**config.mk**
```make
export PLATFORM = ihp-sg13g2
export DESIGN_NAME = hazard_scoreboard_flat
export DESIGN_NICKNAME = d
export VERILOG_FILES = /design/src/rtl/hazard_scoreboard_if.sv /design/src/rtl/hazard_scoreboard.sv /design/src/flat_wrapper.sv
export SDC_FILE = /design/constraint.sdc
export NUM_CORES = 1
export LEC_CHECK = 0
export ABC_AREA = 1
export BUFFER_PORTS_ARGS = -buffer_cell sg13g2_buf_4
export CORE_ASPECT_RATIO = 1.1
export CORE_UTILIZATION = 55
export CTS_BUF_LIST = sg13g2_buf_16
export DETAILED_ROUTE_END_ITERATION = 10
export PLACE_DENSITY = 0.82
export SLEW_MARGIN = 25
export SYNTH_ARGS = -nofsm -noshare
export SYNTH_HDL_FRONTEND = slang
export SYNTH_SLANG_ARGS = --single-unit
```
**constraint.sdc**
```tcl
create_clock -name i_clk -period 3 [get_ports i_clk]
set_input_delay 0.15 -clock i_clk [delete_from_list [all_inputs] [get_ports i_clk]]
set_output_delay 0.15 -clock i_clk [all_outputs]
set_load 0.1 [all_outputs]
```
**src/rtl/hazard_scoreboard_if.sv**
```systemverilog
// ---------------------------------------------------------------------------
// hazard_scoreboard_if
//   Bundle between the RV32I pipeline datapath and the hazard scoreboard.
//   Signal names keep the scoreboard's point of view (i_* into it, o_* out).
//
//   Modports:
//     master : pipeline/datapath side, drives the i_* stage information,
//              receives the stall/flush/forwarding controls.
//     slave  : the hazard_scoreboard itself.
//
//   Parameters:
//     REG_AW          register index width
//     MAX_OUTSTANDING maximum loads in flight (sizes o_ld_pending)
// ---------------------------------------------------------------------------
interface hazard_scoreboard_if #(
  parameter int REG_AW          = 5,
  parameter int MAX_OUTSTANDING = 2
);
  localparam int PEND_W = $clog2(MAX_OUTSTANDING + 1);

  // Decode stage
  logic [REG_AW-1:0] i_rs1_d;
  logic [REG_AW-1:0] i_rs2_d;
  logic [REG_AW-1:0] i_rd_d;
  logic              i_is_load_d;
  // Execute stage
  logic [REG_AW-1:0] i_rs1_e;
  logic [REG_AW-1:0] i_rs2_e;
  logic [REG_AW-1:0] i_rd_e;
  logic              i_rd_wren_e;
  logic              i_is_load_e;
  // Memory / writeback stages
  logic [REG_AW-1:0] i_rd_m;
  logic              i_rd_wren_m;
  logic [REG_AW-1:0] i_rd_wb;
  logic              i_rd_wren_wb;
  // Control flow and load responses
  logic              i_br_taken;
  logic              i_ld_rsp_valid;
  logic [REG_AW-1:0] i_ld_rsp_rd;
  // Controls back to the datapath
  logic [1:0]        o_fwd_a_sel;
  logic [1:0]        o_fwd_b_sel;
  logic              o_stall_f;
  logic              o_stall_d;
  logic              o_flush_d;
  logic              o_flush_e;
  logic [PEND_W-1:0] o_ld_pending;
  logic [1:0]        o_err;
  logic [31:0]       o_stall_cycles;
  logic [31:0]       o_flush_cycles;

  modport master (
    output i_rs1_d, i_rs2_d, i_rd_d, i_is_load_d,
    output i_rs1_e, i_rs2_e, i_rd_e, i_rd_wren_e, i_is_load_e,
    output i_rd_m, i_rd_wren_m, i_rd_wb, i_rd_wren_wb,
    output i_br_taken, i_ld_rsp_valid, i_ld_rsp_rd,
    input  o_fwd_a_sel, o_fwd_b_sel, o_stall_f, o_stall_d,
    input  o_flush_d, o_flush_e, o_ld_pending, o_err,
    input  o_stall_cycles, o_flush_cycles
  );

  modport slave (
    input  i_rs1_d, i_rs2_d, i_rd_d, i_is_load_d,
    input  i_rs1_e, i_rs2_e, i_rd_e, i_rd_wren_e, i_is_load_e,
    input  i_rd_m, i_rd_wren_m, i_rd_wb, i_rd_wren_wb,
    input  i_br_taken, i_ld_rsp_valid, i_ld_rsp_rd,
    output o_fwd_a_sel, o_fwd_b_sel, o_stall_f, o_stall_d,
    output o_flush_d, o_flush_e, o_ld_pending, o_err,
    output o_stall_cycles, o_flush_cycles
  );
endinterface

```
**src/rtl/hazard_scoreboard.sv**
```systemverilog
// ---------------------------------------------------------------------------
// hazard_scoreboard
//   Hazard control for a 5-stage RV32I pipeline whose data memory answers
//   loads with a tagged, variable-latency response.
//   - Tracks a per-register "load in flight" bit and the number of loads in
//     flight.
//   - Stalls D on load-use, load WAW and outstanding-limit hazards; a taken
//     branch/jump in E flushes D and E and overrides any stall.
//   - Selects E-stage operand forwarding (M over WB over register file).
//   - Flags a response timeout and responses for registers not in flight
//     (sticky until reset).
//
//   Ports:
//     i_clk    clock, rising edge
//     i_rst_n  asynchronous active-low reset
//     bus      hazard_scoreboard_if.slave (stage info in, controls out)
//
//   Optional build macro:
//     HAZ_PERF_CNT_EN  builds the stall/flush cycle counters; without it
//                      o_stall_cycles / o_flush_cycles are constant 0.
// ---------------------------------------------------------------------------
module hazard_scoreboard #(
  parameter int NUM_REGS        = 32,
  parameter int REG_AW          = 5,
  parameter int MAX_OUTSTANDING = 2,
  parameter int TIMEOUT         = 64
) (
  input  logic                  i_clk,
  input  logic                  i_rst_n,
  hazard_scoreboard_if.slave    bus
);

  localparam int PEND_W = $clog2(MAX_OUTSTANDING + 1);
  localparam int TMO_W  = $clog2(TIMEOUT);

  localparam logic [TMO_W-1:0] TMO_LAST = TMO_W'(TIMEOUT - 1);

  typedef enum logic [1:0] {
    FWD_RF = 2'b00,
    FWD_WB = 2'b01,
    FWD_M  = 2'b10
  } fwd_sel_e;

  // State
  logic [NUM_REGS-1:0] busy_q, busy_d;
  logic [PEND_W-1:0]   pend_q, pend_d;
  logic [TMO_W-1:0]    tmo_q, tmo_d;
  logic [1:0]          err_q, err_d;

  // Decoded events
  logic issue;
  logic rsp_hit;
  logic lu, waw, full, hz;

  // Register compare that never matches x0.
  function automatic logic reg_match(input logic [REG_AW-1:0] a,
                                     input logic [REG_AW-1:0] b);
    return (a != '0) && (a == b);
  endfunction

  // Busy lookup that tolerates indices beyond NUM_REGS. busy_q[0] is never
  // set, so x0 always reads as not busy.
  function automatic logic is_busy(input logic [NUM_REGS-1:0] vec,
                                   input logic [REG_AW-1:0]   idx);
    logic hit;
    hit = 1'b0;
    for (int r = 0; r < NUM_REGS; r++) begin
      if (idx == REG_AW'(r)) hit = vec[r];
    end
    return hit;
  endfunction

  function automatic fwd_sel_e fwd_sel(input logic [REG_AW-1:0] rs);
    if (bus.i_rd_wren_m && reg_match(bus.i_rd_m, rs))        return FWD_M;
    else if (bus.i_rd_wren_wb && reg_match(bus.i_rd_wb, rs)) return FWD_WB;
    else                                                     return FWD_RF;
  endfunction

  // -------------------------------------------------------------------------
  // Hazard detection
  // -------------------------------------------------------------------------
  assign issue   = bus.i_is_load_e && bus.i_rd_wren_e && (bus.i_rd_e != '0);
  assign rsp_hit = bus.i_ld_rsp_valid && is_busy(busy_q, bus.i_ld_rsp_rd);

  assign lu   = is_busy(busy_q, bus.i_rs1_d) || is_busy(busy_q, bus.i_rs2_d) ||
                (bus.i_is_load_e && (reg_match(bus.i_rd_e, bus.i_rs1_d) ||
                                     reg_match(bus.i_rd_e, bus.i_rs2_d)));
  assign waw  = bus.i_is_load_d && (is_busy(busy_q, bus.i_rd_d) ||
                (bus.i_is_load_e && reg_match(bus.i_rd_e, bus.i_rd_d)));
  // The load in E counts as already in flight: it issues on this edge.
  assign full = bus.i_is_load_d &&
                ((int'(pend_q) + int'(issue)) == MAX_OUTSTANDING);
  assign hz   = lu || waw || full;

  // A taken branch discards both younger instructions, so it overrides any
  // stall: holding F/D would only preserve an instruction being squashed.
  assign bus.o_stall_f = hz && !bus.i_br_taken;
  assign bus.o_stall_d = hz && !bus.i_br_taken;
  assign bus.o_flush_d = bus.i_br_taken;
  assign bus.o_flush_e = bus.i_br_taken || hz;

  assign bus.o_fwd_a_sel = fwd_sel(bus.i_rs1_e);
  assign bus.o_fwd_b_sel = fwd_sel(bus.i_rs2_e);

  assign bus.o_ld_pending = pend_q;
  assign bus.o_err        = err_q;

  // -------------------------------------------------------------------------
  // Next-state logic
  // -------------------------------------------------------------------------
  // NOTE: every signal assigned here gets its default first, so no path
  // leaves a value unassigned and no latch is inferred.
  always_comb begin
    busy_d = busy_q;
    pend_d = pend_q;
    tmo_d  = tmo_q;
    err_d  = err_q;

    // The WAW stall guarantees issue and response never name the same
    // register, so the set and clear below cannot collide.
    for (int r = 1; r < NUM_REGS; r++) begin
      if (issue && (bus.i_rd_e == REG_AW'(r)))          busy_d[r] = 1'b1;
      if (rsp_hit && (bus.i_ld_rsp_rd == REG_AW'(r)))   busy_d[r] = 1'b0;
    end

    // A spurious response does not decrement, so pending cannot underflow.
    unique case ({issue, rsp_hit})
      2'b10:   pend_d = pend_q + PEND_W'(1);
      2'b01:   pend_d = pend_q - PEND_W'(1);
      default: pend_d = pend_q;
    endcase

    // Timeout watches for silence from memory while anything is in flight;
    // the counter saturates since the error bit is sticky anyway.
    if (bus.i_ld_rsp_valid || (pend_q == '0)) begin
      tmo_d = '0;
    end else begin
      if (tmo_q == TMO_LAST) err_d[0] = 1'b1;
      else                   tmo_d    = tmo_q + TMO_W'(1);
    end

    if (bus.i_ld_rsp_valid && !rsp_hit) err_d[1] = 1'b1;
  end

  // NOTE: the busy bitmap is ordinary flops (not a RAM), so it is reset
  // along with everything else; an async reset must drop all in-flight loads.
  always_ff @(posedge i_clk or negedge i_rst_n) begin
    if (!i_rst_n) begin
      busy_q <= '0;
      pend_q <= '0;
      tmo_q  <= '0;
      err_q  <= '0;
    end else begin
      // NOTE: non-blocking assignments in clocked blocks so every flop samples
      // the pre-edge value regardless of statement order.
      busy_q <= busy_d;
      pend_q <= pend_d;
      tmo_q  <= tmo_d;
      err_q  <= err_d;
    end
  end

  // -------------------------------------------------------------------------
  // Performance counters
  // -------------------------------------------------------------------------
`ifdef HAZ_PERF_CNT_EN
  logic [31:0] stall_cnt_q;
  logic [31:0] flush_cnt_q;

  always_ff @(posedge i_clk or negedge i_rst_n) begin
    if (!i_rst_n) begin
      stall_cnt_q <= '0;
      flush_cnt_q <= '0;
    end else begin
      if (bus.o_stall_d)  stall_cnt_q <= stall_cnt_q + 32'd1;
      if (bus.i_br_taken) flush_cnt_q <= flush_cnt_q + 32'd1;
    end
  end

  assign bus.o_stall_cycles = stall_cnt_q;
  assign bus.o_flush_cycles = flush_cnt_q;
`else
  assign bus.o_stall_cycles = '0;
  assign bus.o_flush_cycles = '0;
`endif

endmodule

```
**src/flat_wrapper.sv**
```systemverilog
// flat-port wrapper written by rule: the top's interface ports become plain ports
module hazard_scoreboard_flat 
#(
  parameter int NUM_REGS        = 32,
  parameter int REG_AW          = 5,
  parameter int MAX_OUTSTANDING = 2,
  parameter int TIMEOUT         = 64
)
  (i_clk, i_rst_n, bus_i_rs1_d, bus_i_rs2_d, bus_i_rd_d, bus_i_is_load_d, bus_i_rs1_e, bus_i_rs2_e, bus_i_rd_e, bus_i_rd_wren_e, bus_i_is_load_e, bus_i_rd_m, bus_i_rd_wren_m, bus_i_rd_wb, bus_i_rd_wren_wb, bus_i_br_taken, bus_i_ld_rsp_valid, bus_i_ld_rsp_rd, bus_o_fwd_a_sel, bus_o_fwd_b_sel, bus_o_stall_f, bus_o_stall_d, bus_o_flush_d, bus_o_flush_e, bus_o_ld_pending, bus_o_err, bus_o_stall_cycles, bus_o_flush_cycles);
  hazard_scoreboard_if #(.REG_AW(REG_AW), .MAX_OUTSTANDING(MAX_OUTSTANDING)) bus_i ();
  input  logic i_clk;
  input  logic i_rst_n;
  input wire logic [$bits(bus_i.i_rs1_d)-1:0] bus_i_rs1_d;
  input wire logic [$bits(bus_i.i_rs2_d)-1:0] bus_i_rs2_d;
  input wire logic [$bits(bus_i.i_rd_d)-1:0] bus_i_rd_d;
  input wire logic [$bits(bus_i.i_is_load_d)-1:0] bus_i_is_load_d;
  input wire logic [$bits(bus_i.i_rs1_e)-1:0] bus_i_rs1_e;
  input wire logic [$bits(bus_i.i_rs2_e)-1:0] bus_i_rs2_e;
  input wire logic [$bits(bus_i.i_rd_e)-1:0] bus_i_rd_e;
  input wire logic [$bits(bus_i.i_rd_wren_e)-1:0] bus_i_rd_wren_e;
  input wire logic [$bits(bus_i.i_is_load_e)-1:0] bus_i_is_load_e;
  input wire logic [$bits(bus_i.i_rd_m)-1:0] bus_i_rd_m;
  input wire logic [$bits(bus_i.i_rd_wren_m)-1:0] bus_i_rd_wren_m;
  input wire logic [$bits(bus_i.i_rd_wb)-1:0] bus_i_rd_wb;
  input wire logic [$bits(bus_i.i_rd_wren_wb)-1:0] bus_i_rd_wren_wb;
  input wire logic [$bits(bus_i.i_br_taken)-1:0] bus_i_br_taken;
  input wire logic [$bits(bus_i.i_ld_rsp_valid)-1:0] bus_i_ld_rsp_valid;
  input wire logic [$bits(bus_i.i_ld_rsp_rd)-1:0] bus_i_ld_rsp_rd;
  output wire logic [$bits(bus_i.o_fwd_a_sel)-1:0] bus_o_fwd_a_sel;
  output wire logic [$bits(bus_i.o_fwd_b_sel)-1:0] bus_o_fwd_b_sel;
  output wire logic [$bits(bus_i.o_stall_f)-1:0] bus_o_stall_f;
  output wire logic [$bits(bus_i.o_stall_d)-1:0] bus_o_stall_d;
  output wire logic [$bits(bus_i.o_flush_d)-1:0] bus_o_flush_d;
  output wire logic [$bits(bus_i.o_flush_e)-1:0] bus_o_flush_e;
  output wire logic [$bits(bus_i.o_ld_pending)-1:0] bus_o_ld_pending;
  output wire logic [$bits(bus_i.o_err)-1:0] bus_o_err;
  output wire logic [$bits(bus_i.o_stall_cycles)-1:0] bus_o_stall_cycles;
  output wire logic [$bits(bus_i.o_flush_cycles)-1:0] bus_o_flush_cycles;
  assign bus_i.i_rs1_d = bus_i_rs1_d;
  assign bus_i.i_rs2_d = bus_i_rs2_d;
  assign bus_i.i_rd_d = bus_i_rd_d;
  assign bus_i.i_is_load_d = bus_i_is_load_d;
  assign bus_i.i_rs1_e = bus_i_rs1_e;
  assign bus_i.i_rs2_e = bus_i_rs2_e;
  assign bus_i.i_rd_e = bus_i_rd_e;
  assign bus_i.i_rd_wren_e = bus_i_rd_wren_e;
  assign bus_i.i_is_load_e = bus_i_is_load_e;
  assign bus_i.i_rd_m = bus_i_rd_m;
  assign bus_i.i_rd_wren_m = bus_i_rd_wren_m;
  assign bus_i.i_rd_wb = bus_i_rd_wb;
  assign bus_i.i_rd_wren_wb = bus_i_rd_wren_wb;
  assign bus_i.i_br_taken = bus_i_br_taken;
  assign bus_i.i_ld_rsp_valid = bus_i_ld_rsp_valid;
  assign bus_i.i_ld_rsp_rd = bus_i_ld_rsp_rd;
  assign bus_o_fwd_a_sel = bus_i.o_fwd_a_sel;
  assign bus_o_fwd_b_sel = bus_i.o_fwd_b_sel;
  assign bus_o_stall_f = bus_i.o_stall_f;
  assign bus_o_stall_d = bus_i.o_stall_d;
  assign bus_o_flush_d = bus_i.o_flush_d;
  assign bus_o_flush_e = bus_i.o_flush_e;
  assign bus_o_ld_pending = bus_i.o_ld_pending;
  assign bus_o_err = bus_i.o_err;
  assign bus_o_stall_cycles = bus_i.o_stall_cycles;
  assign bus_o_flush_cycles = bus_i.o_flush_cycles;
  hazard_scoreboard #(.NUM_REGS(NUM_REGS), .REG_AW(REG_AW), .MAX_OUTSTANDING(MAX_OUTSTANDING), .TIMEOUT(TIMEOUT)) u_core (.i_clk(i_clk), .i_rst_n(i_rst_n), .bus(bus_i));
endmodule
```
Word level (Yosys, flattened, before mapping)
Index checks and enable logic that the tools add are counted.

word-level totals
  flip-flop bits (word level) = 41
  output and inout bits = 76
  word-level logic and storage cells = 529

cells by class
  add/sub/neg operators = 4
  equal/unequal tests = 167
  multiplexer cells = 193
  bitwise logic cells = 1
  reduce and logical (&&, ||, !) cells = 129

operator list
  kind                   count
  $eq A5 B5 Y1 const B   80
  $eq A5 B4 Y1 const B   40
  $mux W1                188
  $eq A5 B3 Y1 const B   20
  $logic_and A1 B1 Y1    82
  $reduce_bool A2 Y1     32
  $eq A5 B2 Y1 const B   10
  $eq A5 B5 Y1           7
  $eq A32 B3 Y1 const B  1
  $eq A5 B1 Y1 const B   5
  $reduce_bool A5 Y1     3
  $mux W6                2
  $logic_or A1 B1 Y1     8
  $add A6 B1 Y6 const B  1
  $eq A6 B6 Y1 const B   1
  $mux W2                2
  $pmux W2 S2            1
  $add A2 B1 Y3          1
  $add A2 B1 Y2 const B  1
  $eq A2 B1 Y1 const B   1
  $eq A2 B2 Y1 const B   1
  $logic_not A1 Y1       2
  $logic_not A2 Y1       1
  $ne A2 B1 Y1 const B   1
  other kinds (3)        3

Depth between registers and ports, before layout
Gate-level depths: netlist of run 1.

  word-level depth = 37
  depth in mapped cells = 15
  gate-level depth less buffers = 14

Worst setup path after synthesis of run 1
OpenSTA, ideal clock, no wires.

  kind = input port to output port
  from = input port bus_i_rd_m[2]
  to = output port bus_o_fwd_b_sel[0]
  arrival = 2571 ps
  slack = 279 ps
  cell stages on the path = 5
  path buffers = 0
  cell sequence = xor2_1 nor2_1 nand4_1 nor4_1 nor2_1

on the way
  word-level cells in the longest chain between the ends = 4
  elaborated cells between the ends (all ways) = 5
  classes of those cells = eq/ne (1); mux (1); reduce/logical (3)

ends and longest elaborated chain
  item                                                RTL line                 text
  from (decl)                                         flat_wrapper.sv:22       input wire logic [$bits(bus_i.i_rd_m)-1:0] bus_i_rd_m;
  $eq A5 B5 Y1 or $reduce_bool A5 Y1 (tied branches)  hazard_scoreboard.sv:58  return (a != '0) && (a == b);
  $logic_and A1 B1 Y1 *                               hazard_scoreboard.sv:58
  $logic_and A1 B1 Y1 *                               hazard_scoreboard.sv:74  if (bus.i_rd_wren_m && reg_match(bus.i_rd_m, rs)) return FWD_M;
  $mux W2 *                                           hazard_scoreboard.sv:74
  to (decl)                                           flat_wrapper.sv:30       output wire logic [$bits(bus_i.o_fwd_b_sel)-1:0] bus_o_fwd_b_sel;

Every way passes the cells marked *; elsewhere a longest branch is shown, timed or not.

Worst setup path after layout of run 1
  from = input port bus_i_rd_e[0]
  to = output port bus_o_stall_f

on the way
  word-level cells in the longest chain between the ends = 8
  elaborated cells between the ends (all ways) = 20
  classes of those cells = add/sub (1); eq/ne (4); reduce/logical (15)

ends and longest elaborated chain
  item                                                   RTL line                 text
  from (decl)                                            flat_wrapper.sv:19       input wire logic [$bits(bus_i.i_rd_e)-1:0] bus_i_rd_e;
  branches (longest 6 deep; another with $add A2 B1 Y3)  --
  $logic_or A1 B1 Y1 *                                   hazard_scoreboard.sv:93  assign hz = lu || waw || full;
  $logic_and A1 B1 Y1 *                                  hazard_scoreboard.sv:97  assign bus.o_stall_f = hz && !bus.i_br_taken;
  to (decl)                                              flat_wrapper.sv:31       output wire logic [$bits(bus_i.o_stall_f)-1:0] bus_o_stall_f;

Mark *: on every way between the ends.

==> metrics.yaml, run 1 <==
logic_synthesis:
  synth.top_cells.by_area: "dfrbpq_1 (25%), nand3_1 (14%), nand2_1 (7.5%)"
  synth.avg_cell_area_um2: 11.0
  synthSimpleGateAreaFrac: 0.456
  syn-cell-area_mm2: 0.00801
  synth_comb_area_leader: "simple AND/OR/NAND/NOR gates"
  synth.top_cells.by_count: "nand3_1 (126), inv_1 (84), nand2_1 (83), nor2_1 (79), buf_1 (71)"
  synth_xor_area_frac: 0.0381
  yosysMostFrequentCell: "nand3_1"
  synth_cell_types: 30
  muxShareOfSynthArea: 0
  synth-seq-cells: 41
  synth_compound_area_frac: 0.0750
  ys_seq_area_frac: 0.251
  syn_inst: 728
  yosysWarnings: 1
  yosys_most_used_dff: "dfrbpq_1"
  yosysTopAreaCellShare: 0.251
  yosysTopAreaCell: "dfrbpq_1"
routing:
  drt_pass1_iterations: 5
  remaining_drc_errors: 0
  drt_iter0_markers: 618
  detail-route-antenna-nets: 0
  vias_per_cell: 6.42
  routed_wl_um: 21500
  post_drt_wl_per_cell_um: 26.9
  vias: 5131
worst_setup_path:
  path_common_cell: "nor2b_1"
  crit_slowest_cell: "buf_4"
  crit_type: "in2out"
  cp_cell_sequence: "buf_4 -> inv_1 -> nand2_2 -> nor2_2 -> a21oi_2 -> nand2_2 -> buf_1 -> o21ai_1 -> nor2b_1 -> nand2_1 -> nor2b_1 -> nor2b_1 -> nor2_2 -> nor2b_1 -> buf_4"
  crit_buf_inv: 4
  critPathMaxFanout: 7
  r2r-start: "u_core.busy_q[24]"
  critPathCaptureType: "output port"
  crit_family: "simple AND/OR/NAND/NOR gates"
  slowest_delay_ns: 0.20
  r2r_setup_slack_ns: 1.58
  cp_data_required_time_ns: 2.85
  reg2reg_to: "u_core.busy_q[14]"
  start_kind: "primary input"
  crit_arrival_ns: 1.55
  r2r_cells: 11
placed_design:
  gp_congestion: 0.589
  dpl.hpwl_um: 17600
  dp_worst_setup_slack_ns: 1.30
  portBuffers: 65
  place.detailed.instances: 783
sta:
  skew_ns: 0.00155
  fin_crit_ns: 1.70
  tns_ns: 0
  fin_crit_sh: 0.566
  rsz0062_at_grt: "false"
  drv_fanout: 0
  setup_ws_ns: 1.30
  max_freq_ghz: 0.589
  tightestPinTransition_ns: 0.327
  finalHoldViolations: 0
  maxSlewHeadroom: 0.870
  setup_viol: 0
  slew_viol_final: 0
floorplan:
  die-area_mm2: 0.0242
  die_h_um: 162
  n_tap_cell: 0
  core_area_mm2: 0.0143
  chipWidth_um: 150
  start_util: 0.559
  rows: 33
  io_pins: 130
power:
  internal-power_mw: 1.49
  peakVddDrop_v: 0.00324
  power.density_mw_per_mm2: 251
  comb_power_share: 0.274
  p_sw_frac: 0.347
  switching_power_mw: 0.791
  power.leakage_nw: 369
  seqPwrFrac: 0.448
  clock_power_share: 0.278
grt:
  grt_start_max_net_pins: 9
  grt.overflow.total: 0
  antenna_found_initial: 0
  gr-usage-all-layers: 0.119
  grt_pass1_vias: 4769
  grt_pass1_wl_um: 32800
cts:
  cts_resized: 0
  cts.sinks: 41
  clkTransAtPathRegs_ns: 0.02
  cts_setup_buffers: 0
  cts_buffers: 9
  clk_latency_ns: 0.16
  cts_htree_levels: 3
  cts_root_buf: "buf_16"
  ctsHoldBuffers: 0
  cts_max_path_buffers: 2
  cts_tree: "done"
layout:
  fillers: 805
  diodes: 0
  drive_gt1_frac: 0.150
  multi_input_area_mm2: 0.00456
  regArea_mm2: 0.00201
  final_nets: 848
  syn_to_final_growth_pct: 13.5
  final_cell_count_no_fill: 799
hold_path:
  worstHoldPathType: "in2async"
status:
  status: "finished clean"
run:
  max-cap-violations: 0
-- registers in the layout, indices dropped and copies added (netlist names) --
name and count:
u_core.busy_q 31, u_core.bus.o_err 2, u_core.bus.o_ld_pending 2, u_core.tmo_q 6
-- worst register-to-register path: stages, from the launching register on --
cell and delay, ns:
dfrbpq_1 0.27, nand3_1 0.09, nand2_1 0.06, nor2_1 0.08, nand2_2 0.06, nor2_2 0.08
nand2_2 0.08, nand2_2 0.08, buf_1 0.16, buf_1 0.19, nor3_1 0.07, a21oi_1 0.08
-- power by group through the flow --
stage / Sequential (mW) / Clock, mW / Combinational [mW]
3_5_place_dp: 1.02 / 0 / 0.612
5_1_grt: 1.03 / 0.658 / 0.671
3_3_place_gp: 1.02 / 0 / 0.597
2_1_floorplan: 0.988 / 0 / 0.454
4_1_cts: 1.02 / 0.635 / 0.614
6_report: 1.02 / 0.634 / 0.624
-- routing by layer --
layer,vias to the layer above,wire [um],global-route usage
Metal1,2443,-,-
Metal2,2370,10900,0.312
Metal3,307,8440,0.164
Metal4,11,2040,0.0166
Metal5,-,72,0
-- final cells by class --
type,count,share of cell area
clock buffers,9,0.0449
clock inverters,7,0.00419
inverters,91,0.0571
multi-input cells,502,0.502
flip-flops and latches,41,0.221
tie cells,64,0.0511
repair buffers,85,0.120
-- logic make-up (layout without fill, tap and decap cells) --
family	count (synthesis)	in the layout
other cells	1	64
buf+inv	184	192
xor+xnor	21	21
flops	41	41
compound gates	62	62
simple gates	419	419
-- how the worst max path moves through the flow --
stage / start / to / slack (ns) / cells after the start
after detailed placement: bus_i_ld_rsp_rd[4] / u_core.busy_q[14] / 1.30 / 15
after floorplan: bus_i_rd_m[2] / bus_o_fwd_b_sel[0] / 0.28 / 5
after global routing: bus_i_rd_e[0] / bus_o_stall_f / 1.14 / 15
final: bus_i_rd_e[0] / bus_o_stall_f / 1.30 / 15
after global placement: bus_i_ld_rsp_rd[4] / u_core.busy_q[15] / 1.38 / 15
after CTS: bus_i_rd_e[0] / bus_o_stall_f / 1.30 / 15
-- through the flow --
stage | instance area, um^2 | hold WS [ns] | total power [mW] | util
detailed placement | 8640 | 0.278 | 1.63 | 0.604
finish | 9080 | 0.172 | 2.28 | 0.635
global route | 9080 | 0.166 | 2.36 | 0.635
CTS | 9080 | 0.164 | 2.27 | 0.635
global placement | 8640 | 0.276 | 1.62 | 0.604
floorplan | 8460 | 0.247 | 1.44 | -
-- cells in the final DEF, fill, tap and decap left out, drive strengths merged --
master / instances
dfrbpq: 41
o21ai: 10
nand3: 126
and2: 4
xor2: 10
nor4: 7
a221oi: 3
a21o: 1
tielo: 64
a22oi: 7
buf: 94
inv: 98
nor2: 99
nand4: 20
nor3: 52
a21oi: 41
nand2b: 4
xnor2: 11
nor2b: 11
nand2: 96
No activity file was read; power rests on OpenSTA's default activity.
==> run 2: changes to the inputs <==
- ABC_AREA: 1 -> 0
- CORE_UTILIZATION: 55 -> 50
- PLACE_DENSITY: 0.82 -> 0.79
- clock period: 3 -> 1.4 ns (I/O delays scaled with it)
==> run 2 against run 1 <==
Against the previous run:
- the run now ends with negative setup slack unresolved
- hold slack lost 0.062 ns
- critical path depth down 6
- synthesized cell count is 22% lower
- critical endpoint is now bus_o_stall_d
==> metrics.yaml, run 2 <==
status:
  status: "finished with violations"
  failed_checks: "negative setup slack"
layout:
  fillers: 710  # -12%
  drive_gt1_frac: 0.247  # +0.0970
  diodes: 0  # unchanged
  layout_commonest_cell: "buf_4"
  mostFrequentLayoutCells: "buf_4 (67), tielo (64), buf_1 (63)"
  syn_to_final_growth_pct: 27.6
  largest_registers: "u_core.busy_q (31), u_core.tmo_q (6)"
  regMostFlops: "u_core.busy_q"
  final_nets: 753  # -11%
  largest_reg_flops: 31  # unchanged
  final_cell_count_no_fill: 704  # -12%
grt:
  grt.overflow.total: 0  # unchanged
  grt_pass1_wl_um: 31100  # -5.1%
  gr-usage-all-layers: 0.110  # -0.00846
  grt_pass1_vias: 4316  # -9.5%
  antenna_found_initial: 0  # unchanged
  grt_start_max_net_pins: 9  # unchanged
worst_setup_path:
  cp_data_required_time_ns: 1.33  # -1.52 ns
  r2r_cells: 9  # -2
  start_kind: "flop"
  critPathCaptureType: "output port"
  crit_type: "reg2out"
  crit_arrival_ns: 1.43  # -0.12 ns
  critPathMaxFanout: 3  # -4
cts:
  cts_root_buf: "buf_16"
  cts_buffers: 9  # unchanged
  cts_tree: "done"
  cts_max_path_buffers: 2  # unchanged
  cts.sinks: 41  # unchanged
  clkTransAtPathRegs_ns: 0.02  # about the same
  clk_latency_ns: 0.16  # about the same
  ctsHoldBuffers: 0  # unchanged
  cts_htree_levels: 3  # unchanged
floorplan:
  die_h_um: 164  # +1.5%
  io_pins: 130  # unchanged
  rows: 33  # unchanged
  die-area_mm2: 0.0250  # +3.1%
  n_tap_cell: 0  # unchanged
  core_area_mm2: 0.0145  # +1.7%
  chipWidth_um: 152  # +1.5%
  start_util: 0.520  # -0.0393
placed_design:
  gp_congestion: 0.549  # -6.8%
  dpl.hpwl_um: 16600  # -5.7%
  dp_worst_setup_slack_ns: 0.00209  # -1.30 ns
  portBuffers: 65  # unchanged
  place.detailed.instances: 662  # -15%
sta:
  fin_crit_sh: 1.07
  setup_viol: 3  # +3
  max_freq_ghz: 0.667
  rsz0062_at_grt: "true"
  setup_ws_ns: -0.0986  # -1.40 ns
  hold_ws_ns: 0.110  # -0.0619 ns
  fin_crit_ns: 1.50
  skew_ns: 0.00417  # +0.00262 ns
  drv_fanout: 0  # unchanged
  slew_viol_final: 0  # unchanged
  maxSlewHeadroom: 0.855  # -0.0152
  finalHoldViolations: 0  # unchanged
  tightestPinTransition_ns: 0.365  # +0.0381 ns
routing:
  drt_iter0_markers: 505  # -18%
  drt_pass1_iterations: 5  # unchanged
  vias_per_cell: 6.48  # +0.97%
  routed_wl_um: 21000  # -2.3%
  remaining_drc_errors: 0  # unchanged
  vias: 4565  # -11%
  post_drt_wl_per_cell_um: 29.8  # +11%
  detail-route-antenna-nets: 0  # unchanged
logic_synthesis:
  syn-cell-area_mm2: 0.00757  # -5.5%
  synth.top_cells.by_area: "dfrbpq_1 (27%), buf_1 (8.0%), mux2_1 (7.7%)"
  ys_seq_area_frac: 0.265  # +0.0145
  synth.top_cells.by_count: "buf_1 (83), a21oi_1 (58), dfrbpq_1 (41), mux2_1 (32), nor2_1 (29)"
  yosysWarnings: 1  # unchanged
  yosys_most_used_dff: "dfrbpq_1"
  syn_inst: 569  # -22%
  yosysTopAreaCellShare: 0.265  # +0.0145
  synth_cell_types: 34  # +13%
  yosysTopAreaCell: "dfrbpq_1"
  synth-seq-cells: 41  # unchanged
  synth.avg_cell_area_um2: 13.3  # +21%
  yosysMostFrequentCell: "buf_1"
hold_path:
  worstHoldPathType: "in2async"
run:
  max-cap-violations: 0  # unchanged
power:
  power.density_mw_per_mm2: 545  # +120%
  peakVddDrop_v: 0.00663  # +100%
  power.leakage_nw: 381  # +3.1%
-- run 2: cell count changes after synthesis, moves of 15 or more --
cell      previous run  this run
nand3_1            126        25
inv_1               84        15
nand2_1             83        16
nor2_1              79        29
nor3_1              47        11
mux2_1               0        32
nand3b_1             0        25
a21oi_2              1        20
nor2_2              20         1
a21oi_1             40        58
o21ai_1             10        25
-- run 2: kinds of logic after synthesis --
group | synth area share
and+or+nand+nor | 0.250
AOI/OAI and AO/OA | 0.190
buffers and inverters | 0.133
DFF | 0.265
xor gates and xnor gates | 0.0748
muxes | 0.0868
other | 0.000959
-- run 2: per-stage QoR --
step	cell area [um^2]	utilization	TNS [ns]	power, mW
final	9660	0.664	-0.283	5.26
after global routing	9660	0.664	-1.21	5.45
after CTS	9490	0.653	-0.148	5.18
after detailed placement	8770	0.603	0	3.71
after global placement	8770	0.603	0	3.68
after floorplan	8170	-	-0.414	3.27
-- run 2: routing by layer --
| layer | vias to the layer above | wire [um] | GRT usage | part of all wire |
|---|---|---|---|---|
| Metal5 | - | 72 | 0 | 0.0034 |
| Metal4 | 12 | 2080 | 0.00825 | 0.099 |
| Metal3 | 342 | 8150 | 0.153 | 0.39 |
| Metal2 | 2049 | 10700 | 0.303 | 0.51 |
| Metal1 | 2162 | - | - | - |
-- run 2: critical path: stages, from the launching register on --
cell,delay [ns]
dfrbpq_2,0.20
mux2_1,0.13
and3_1,0.10
nor4_2,0.14
a221oi_1,0.11
or3_1,0.15
nor4_2,0.16
buf_1,0.11
nor2_2,0.05
buf_8,0.11
-- run 2: area by class of cell --
type	instances	area, um^2	share of cell area
timing repair buffer	165	1950	0.202
sequential	41	2040	0.212
tie	64	464	0.0481
inverter	15	81.6	0.00845
clock buffer	9	408	0.0423
multi-input combinational	403	4670	0.484
clock inverter	7	38.1	0.00395
-- run 2: final timing paths --
check	startpoint	slack, ns	end
max	u_core.busy_q[30]	-0.1	bus_o_stall_d
min reg2reg	u_core.bus.o_err[0]	0.29	u_core.bus.o_err[0]
min	i_rst_n	0.11	u_core.busy_q[26]
min in group i_clk	bus_i_ld_rsp_valid	0.15	u_core.bus.o_err[1]
max reg2reg	u_core.busy_q[20]	0	u_core.bus.o_ld_pending[1]
max in group asynchronous	i_rst_n	0.85	u_core.tmo_q[1]
-- run 2: power by group --
part           internal [mW]  switching (mW)
Clock                  0.948           0.393
Sequential              1.92           0.213
Combinational          0.690            1.10
-- run 2: what timing repair did --
item	4_1_cts	5_1_grt
setup buffers	20	7
setup endpoints to repair	5	31
gates resized for setup	25	21
pin swaps	13	17
